File: src/rtl/evp_horner_eval_if.sv
// Handshake/bus bundle between the EVP Horner stage and its FIFOs, coefficient RAM and firing FSM.
// master = the evaluation stage, slave = the surrounding environment.
interface evp_horner_eval_if #(
  parameter int unsigned word_size = 16
);
  logic                 start_evp;
  logic [2:0]           arg1;
  logic [3:0]           degree;
  logic [word_size-1:0] data_in;
  logic                 in_empty;
  logic                 rd_in_data;
  logic [6:0]           coef_addr;
  logic                 coef_rd_en;
  logic [word_size-1:0] coef_data;
  logic                 out_full;
  logic                 wr_out_result;
  logic                 wr_out_status;
  logic [word_size-1:0] data_out;
  logic [1:0]           status_out;
  logic                 busy;
  logic                 done_evp;

  modport master (
    input  start_evp, arg1, degree, data_in, in_empty, coef_data, out_full,
    output rd_in_data, coef_addr, coef_rd_en, wr_out_result, wr_out_status,
           data_out, status_out, busy, done_evp
  );

  modport slave (
    output start_evp, arg1, degree, data_in, in_empty, coef_data, out_full,
    input  rd_in_data, coef_addr, coef_rd_en, wr_out_result, wr_out_status,
           data_out, status_out, busy, done_evp
  );
endinterface

File: src/rtl/evp_horner_eval.sv
// EVP firing-mode execution stage: pops x, streams coefficients c[N]..c[0] from RAM and
// evaluates the polynomial by Horner's method, pushing result and overflow status.
module evp_horner_eval #(
  parameter int unsigned word_size = 16
) (
  input logic               clk,
  input logic               rst,
  evp_horner_eval_if.master bus
);
  localparam int unsigned FW = 2 * word_size + 1;

  typedef enum logic [2:0] {IDLE, WAIT_X, LOAD, MAC, WRITE, DONE} state_t;

  state_t               state, state_nx;
  logic [2:0]           slot;
  logic [3:0]           idx;
  logic [3:0]           rd_idx;
  logic [word_size-1:0] acc;
  logic [word_size-1:0] x;
  logic                 ovf;
  logic [word_size-1:0] held_data;
  logic [1:0]           held_status;
  logic                 wr;
  logic [FW-1:0]        full;
  logic                 full_ovf;

  // Sign-extend every operand to FW bits; the low FW bits of the product are exact.
  always_comb begin
    full = {{(word_size + 1){acc[word_size-1]}}, acc}
         * {{(word_size + 1){x[word_size-1]}}, x}
         + {{(word_size + 1){bus.coef_data[word_size-1]}}, bus.coef_data};
    full_ovf = !((&full[FW-1:word_size-1]) || !(|full[FW-1:word_size-1]));
  end

  always_comb begin
    state_nx       = state;
    bus.rd_in_data = 1'b0;
    bus.coef_rd_en = 1'b0;
    rd_idx         = idx;
    wr             = 1'b0;
    bus.done_evp   = 1'b0;
    bus.busy       = (state != IDLE);
    case (state)
      IDLE:   if (bus.start_evp) state_nx = WAIT_X;
      WAIT_X: begin
        if (!bus.in_empty) begin
          bus.rd_in_data = 1'b1;
          bus.coef_rd_en = 1'b1;
          state_nx       = LOAD;
        end
      end
      LOAD, MAC: begin
        if (idx == 4'd0) begin
          state_nx = WRITE;
        end else begin
          bus.coef_rd_en = 1'b1;
          rd_idx         = 4'(idx - 4'd1);
          state_nx       = MAC;
        end
      end
      WRITE: begin
        if (!bus.out_full) begin
          wr       = 1'b1;
          state_nx = DONE;
        end
      end
      DONE: begin
        bus.done_evp = 1'b1;
        state_nx     = IDLE;
      end
      default: state_nx = IDLE;
    endcase
  end

  // Address always carries the latched slot, so it can never stray into another polynomial.
  assign bus.coef_addr     = {slot, rd_idx};
  assign bus.wr_out_result = wr;
  assign bus.wr_out_status = wr;
  assign bus.data_out      = wr ? acc : held_data;
  assign bus.status_out    = wr ? {1'b0, ovf} : held_status;

  always_ff @(posedge clk or negedge rst) begin
    if (!rst) begin
      state       <= IDLE;
      slot        <= '0;
      idx         <= '0;
      acc         <= '0;
      x           <= '0;
      ovf         <= 1'b0;
      held_data   <= '0;
      held_status <= '0;
    end else begin
      state <= state_nx;
      case (state)
        IDLE: begin
          if (bus.start_evp) begin
            slot <= bus.arg1;
            idx  <= bus.degree;
            ovf  <= 1'b0;
          end
        end
        WAIT_X: if (!bus.in_empty) x <= bus.data_in;
        LOAD: begin
          acc <= bus.coef_data;
          if (idx != 4'd0) idx <= 4'(idx - 4'd1);
        end
        MAC: begin
          acc <= full[word_size-1:0];
          ovf <= ovf | full_ovf;
          if (idx != 4'd0) idx <= 4'(idx - 4'd1);
        end
        WRITE: begin
          if (!bus.out_full) begin
            held_data   <= acc;
            held_status <= {1'b0, ovf};
          end
        end
        default: ;
      endcase
    end
  end
endmodule

File: src/flat_wrapper.sv
// flat-port wrapper written by rule: the top's interface ports become plain ports
module evp_horner_eval_flat 
#(
  parameter int unsigned word_size = 16
)
  (clk, rst, bus_start_evp, bus_arg1, bus_degree, bus_data_in, bus_in_empty, bus_coef_data, bus_out_full, bus_rd_in_data, bus_coef_addr, bus_coef_rd_en, bus_wr_out_result, bus_wr_out_status, bus_data_out, bus_status_out, bus_busy, bus_done_evp);
  evp_horner_eval_if #(.word_size(word_size)) bus_i ();
  input logic clk;
  input logic rst;
  input wire logic [$bits(bus_i.start_evp)-1:0] bus_start_evp;
  input wire logic [$bits(bus_i.arg1)-1:0] bus_arg1;
  input wire logic [$bits(bus_i.degree)-1:0] bus_degree;
  input wire logic [$bits(bus_i.data_in)-1:0] bus_data_in;
  input wire logic [$bits(bus_i.in_empty)-1:0] bus_in_empty;
  input wire logic [$bits(bus_i.coef_data)-1:0] bus_coef_data;
  input wire logic [$bits(bus_i.out_full)-1:0] bus_out_full;
  output wire logic [$bits(bus_i.rd_in_data)-1:0] bus_rd_in_data;
  output wire logic [$bits(bus_i.coef_addr)-1:0] bus_coef_addr;
  output wire logic [$bits(bus_i.coef_rd_en)-1:0] bus_coef_rd_en;
  output wire logic [$bits(bus_i.wr_out_result)-1:0] bus_wr_out_result;
  output wire logic [$bits(bus_i.wr_out_status)-1:0] bus_wr_out_status;
  output wire logic [$bits(bus_i.data_out)-1:0] bus_data_out;
  output wire logic [$bits(bus_i.status_out)-1:0] bus_status_out;
  output wire logic [$bits(bus_i.busy)-1:0] bus_busy;
  output wire logic [$bits(bus_i.done_evp)-1:0] bus_done_evp;
  assign bus_i.start_evp = bus_start_evp;
  assign bus_i.arg1 = bus_arg1;
  assign bus_i.degree = bus_degree;
  assign bus_i.data_in = bus_data_in;
  assign bus_i.in_empty = bus_in_empty;
  assign bus_i.coef_data = bus_coef_data;
  assign bus_i.out_full = bus_out_full;
  assign bus_rd_in_data = bus_i.rd_in_data;
  assign bus_coef_addr = bus_i.coef_addr;
  assign bus_coef_rd_en = bus_i.coef_rd_en;
  assign bus_wr_out_result = bus_i.wr_out_result;
  assign bus_wr_out_status = bus_i.wr_out_status;
  assign bus_data_out = bus_i.data_out;
  assign bus_status_out = bus_i.status_out;
  assign bus_busy = bus_i.busy;
  assign bus_done_evp = bus_i.done_evp;
  evp_horner_eval #(.word_size(word_size)) u_core (.clk(clk), .rst(rst), .bus(bus_i));
endmodule
File: config.mk
export PLATFORM = asap7
export DESIGN_NAME = evp_horner_eval_flat
export DESIGN_NICKNAME = d
export VERILOG_FILES = /design/src/rtl/evp_horner_eval_if.sv /design/src/rtl/evp_horner_eval.sv /design/src/flat_wrapper.sv
export SDC_FILE = /design/constraint.sdc
export NUM_CORES = 1
export LEC_CHECK = 0
export BUFFER_PORTS_ARGS = -buffer_cell BUFx3_ASAP7_75t_R
export CAP_MARGIN = 20
export CORE_MARGIN = 2
export CORE_UTILIZATION = 61
export CORNER = BC
export CTS_BUF_LIST = BUFx8_ASAP7_75t_R BUFx16f_ASAP7_75t_R
export DETAILED_ROUTE_END_ITERATION = 10
export PLACE_DENSITY_LB_ADDON = 0.3
export SYNTH_ARGS = -nofsm -noshare
export SYNTH_HDL_FRONTEND = slang
export SYNTH_SLANG_ARGS = --single-unit
File: constraint.sdc
# times in ps, capacitances in fF
create_clock -name clk -period 1810 [get_ports clk]
set_input_delay 362 -clock clk [delete_from_list [all_inputs] [get_ports clk]]
set_output_delay 362 -clock clk [all_outputs]
set_load 5 [all_outputs]
==> impl.org <==
** Status
- The flow ran to the end, and the final reports show no timing, DRC or antenna violations.

** Routing
- Iteration-0 DRC Markers :: roughly 440
- The routed layout has 14400 vias.
- First-pass iteration count of the detailed router :: 5
- Per-cell via count in the routed design :: around 7
- Antenna-violating nets left :: 0
- For this run, design rule violations remaining after detail routing come to 0.
- After detailed routing, the average wire length per cell comes to about 2.0 um.
- Summed over all layers, the routed wires come to 4.06 mm.

** Global routing
- In the global route stage, overall resource usage came out at 0.0987.
- M3 Usage GRT :: 0.210
- GR Layer Usage M4 :: 0.0334
- First-pass GRT wire length :: around 6.7 mm
- The via count of the first global-routing pass is roughly 14000.
- Routing usage on M2 :: 0.217
- The layer flagged by global routing as most heavily used is M2.
- Summed over all layers, the global routing overflow is 0.
- Largest net degree at the start of global routing :: between 60 and 70

** Worst setup path
- In this design, the stage delay of the slowest critical-path cell is ~120 ps.
- Setup slack on the worst flop-to-flop path :: about 840 ps
- STA classifies the critical path startpoint as a flip-flop.
- Maximum fanout count along the critical path :: 23
- In this run the critical register-to-register path is captured at u_core.ovf.
- The worst register-to-register path begins at u_core.x[4].
- Cells on worst reg2reg path :: 26
- Req. time, crit path :: around 1800 ps
- Top cell by count, worst path :: FAx1_ASAP7_75t_R
- Worst endpoint data arrival time :: between 1000 and 1500 ps
- The number of buffers and inverters on the critical path is 1.
- STA classifies the critical path endpoint as a flip-flop.
- Type of the worst setup path :: flip-flop to flip-flop
- Broken down by cell family, the worst path's largest delay share belongs to adder cells.
- The slowest stage of the critical path belongs to the cell DFFASRHQNx1_ASAP7_75t_R.

** STA
- The final count of hold timing violations was 0.
- Final critical-path share of the clock period :: 0.538
- Adding up every negative setup slack in the final design gives 0 ps.
- Number of endpoints failing setup at the final stage :: 0
- Counting I/O delays and the setup requirement, the final critical path takes approximately 970 ps.
- Worst rel slew slack :: 0.401
- Setup repair after global routing left no endpoint under its margin.
- The tightest hold path in the finished design has a slack of ~38 ps.
- The number of max-slew violations in the final report is 0.
- For the final database, setup skew stands at roughly 5.2 ps.
- Transition at the pin with the smallest max-transition slack :: ~190 ps
- For this run, the top clock speed supported by timing is slightly above 1000 MHz.

** Floorplan
- The initialized floorplan defines just under 70 standard-cell rows.
- The die covers a little over 500 um^2.
- For this configuration, the core starts out at a cell density of 0.623.
- From left edge to right edge, the die measures 22.7 um.
- Chip Height :: 22.7 um
- Core ar. :: between 300 and 400 um^2
- Pin placement for this block handled 75 I/O pins.

** Clock tree
- Clock tree from TritonCTS :: done
- No sink is reached through more buffers than the 2 on the longest clock path.
- Clock latency at the later pin of the worst-skew pair :: approximately 45 ps
- Cell at the root of the clock tree :: BUFx8_ASAP7_75t_R
- Gates resized during post-CTS repair numbered 0.
- Clock buffers created by TritonCTS :: 9
- Clock tree synthesis found a total of 60 sinks.
- Hold_buf cts :: 0
- After clock tree synthesis, the clock-pin slew on the worst setup and hold paths is about 13 ps.
- Post-CTS repair timing setup buffer count :: 0
- # H-tree levels :: 3

** Logic synthesis
- The most used flip-flop cell after synthesis is DFFASRHQNx1_ASAP7_75t_R.
- Sequential fraction of the synthesis area :: 0.107
- Per-instance average area after synthesis :: ~0.11 um^2
- The synthesized netlist contains 46 unique library cells.
- Counting flops with an async set or reset pin after synthesis yields a share of 1.00.
- Mapped Cells :: roughly 1900
- Synthesis inferred 60 register bits.
- For this run, the number of Yosys warnings is 1.
- Cell area after synthesis :: 213 um^2

** Placement
- The wire-length estimate of the detail-placed layout is about 3.4 mm.
- Total placed cells including tap cells :: about 2000
- RePlAce Congestion :: 0.594
- Total of buffers placed on input and output ports :: 73

** Layout
- Antenna cells :: 0
- Most common library cell in the layout ignoring fill and taps :: INVx1_ASAP7_75t_R
- Fraction of layout instances using a drive strength above 1 :: 0.301
- Measured on the finished design, the core utilization comes to 0.645.
- The area growth from synthesis to layout is 3.55%.
- The multi-input combinational cells in the finished layout cover a total of between 150 and 200 um^2.
- Once layout is complete, the cells apart from fillers number ~2000.
- Footprint of the flip-flops and latches :: around 23 um^2
- Fillcell total :: around 1800
- NumNets Final :: between 2000 and 2500
- Most used cells in the layout excluding fill and tap cells :: INVx1_ASAP7_75t_R (415), NOR2x1_ASAP7_75t_R (262), FAx1_ASAP7_75t_R (234), XNOR2x2_ASAP7_75t_R (127), BUFx3_ASAP7_75t_R (75)

** Min path
- Along the worst hold path, the cell count comes to 1.
- Endpoint with the worst hold slack :: u_core.held_data[7]
- Hold Path Origin :: u_core.held_data[7]
- Hold crit path type :: flip-flop to flip-flop

** Job
- Number of max-cap violations :: 0
[Yosys cell counts, types with 6 or more instances]
| cell type | instances | area share |
|---|---|---|
| NOR2x1_ASAP7_75t_R | 262 | 0.11 |
| OR3x1_ASAP7_75t_R | 50 | 0.021 |
| MAJx2_ASAP7_75t_R | 59 | 0.036 |
| NAND3x1_ASAP7_75t_R | 8 | 0.0060 |
| BUFx2_ASAP7_75t_R | 97 | 0.033 |
| AND3x1_ASAP7_75t_R | 35 | 0.014 |
| OR4x1_ASAP7_75t_R | 19 | 0.0091 |
| AO31x2_ASAP7_75t_R | 6 | 0.0066 |
| FAx1_ASAP7_75t_R | 234 | 0.22 |
| AND4x1_ASAP7_75t_R | 6 | 0.0029 |
| DFFASRHQNx1_ASAP7_75t_R | 60 | 0.11 |
| NAND2x1_ASAP7_75t_R | 61 | 0.025 |
| XNOR2x2_ASAP7_75t_R | 127 | 0.096 |
| XOR2x2_ASAP7_75t_R | 61 | 0.046 |
| OA211x2_ASAP7_75t_R | 24 | 0.013 |
| AOI21x1_ASAP7_75t_R | 29 | 0.016 |
| INVx1_ASAP7_75t_R | 415 | 0.085 |
| AND2x2_ASAP7_75t_R | 68 | 0.028 |
| OAI21x1_ASAP7_75t_R | 11 | 0.0060 |
| OA21x2_ASAP7_75t_R | 65 | 0.031 |
| AO21x1_ASAP7_75t_R | 55 | 0.023 |
| OR2x2_ASAP7_75t_R | 55 | 0.023 |
| AO32x1_ASAP7_75t_R | 6 | 0.0033 |
[kinds of logic (layout without fill, tap and decap cells)]
| group | after synthesis | after routing | synth area share |
|---|---|---|---|
| AOI/OAI and AO/OA | 223 | 223 | 0.120 |
| DFF | 60 | 60 | 0.107 |
| buffers and inverters | 517 | 506 | 0.122 |
| other | 2 | 61 | 0.000411 |
| xor gates and xnor gates | 190 | 190 | 0.143 |
| and+or+nand+nor | 579 | 579 | 0.246 |
| adders and majority gates | 293 | 293 | 0.261 |
[per-layer routing]
layer | vias to the layer above | routed length [um]
M7 | - | 0
M6 | 0 | 0
M5 | 0 | 77
M4 | 80 | 511
M3 | 890 | 2150
M2 | 8271 | 1320
M1 | 5159 | -
[worst max path at each step]
stage	startpoint	end	cells after the start
global route	u_core.x[4]	u_core.ovf	26
CTS	u_core.x[4]	u_core.ovf	26
global placement	bus_coef_data[0]	u_core.ovf	25
floorplan	bus_coef_data[0]	u_core.ovf	24
detailed placement	bus_coef_data[0]	u_core.ovf	25
finish	u_core.x[4]	u_core.ovf	26
[layout make-up]
class                      count  area share
clock buffer                   9     0.00715
clock inverter                 7     0.00278
inverter                     415      0.0825
multi-input combinational   1285       0.744
sequential                    60       0.103
tap                          136      0.0180
tie                           61      0.0121
timing repair buffer          75      0.0298
[through the flow]
stage	worst slack [ps]	cell area, um^2
final	836	220
after global routing	809	220
after CTS	844	220
after detailed placement	836	218
after global placement	844	218
after floorplan	881	215
[sequential cells by signal, indices dropped and copies added, names as in the netlist]
| signal | count |
|---|---|
| u_core.held_data | 16 |
| u_core.held_status | 1 |
| u_core.slot | 3 |
| u_core.state | 3 |
| u_core.ovf | 1 |
| u_core.idx | 4 |
| u_core.x | 16 |
| u_core.acc | 16 |
Power is not shown: default switching activity piles up to over one toggle a cycle in this logic, so the estimate is an artifact.
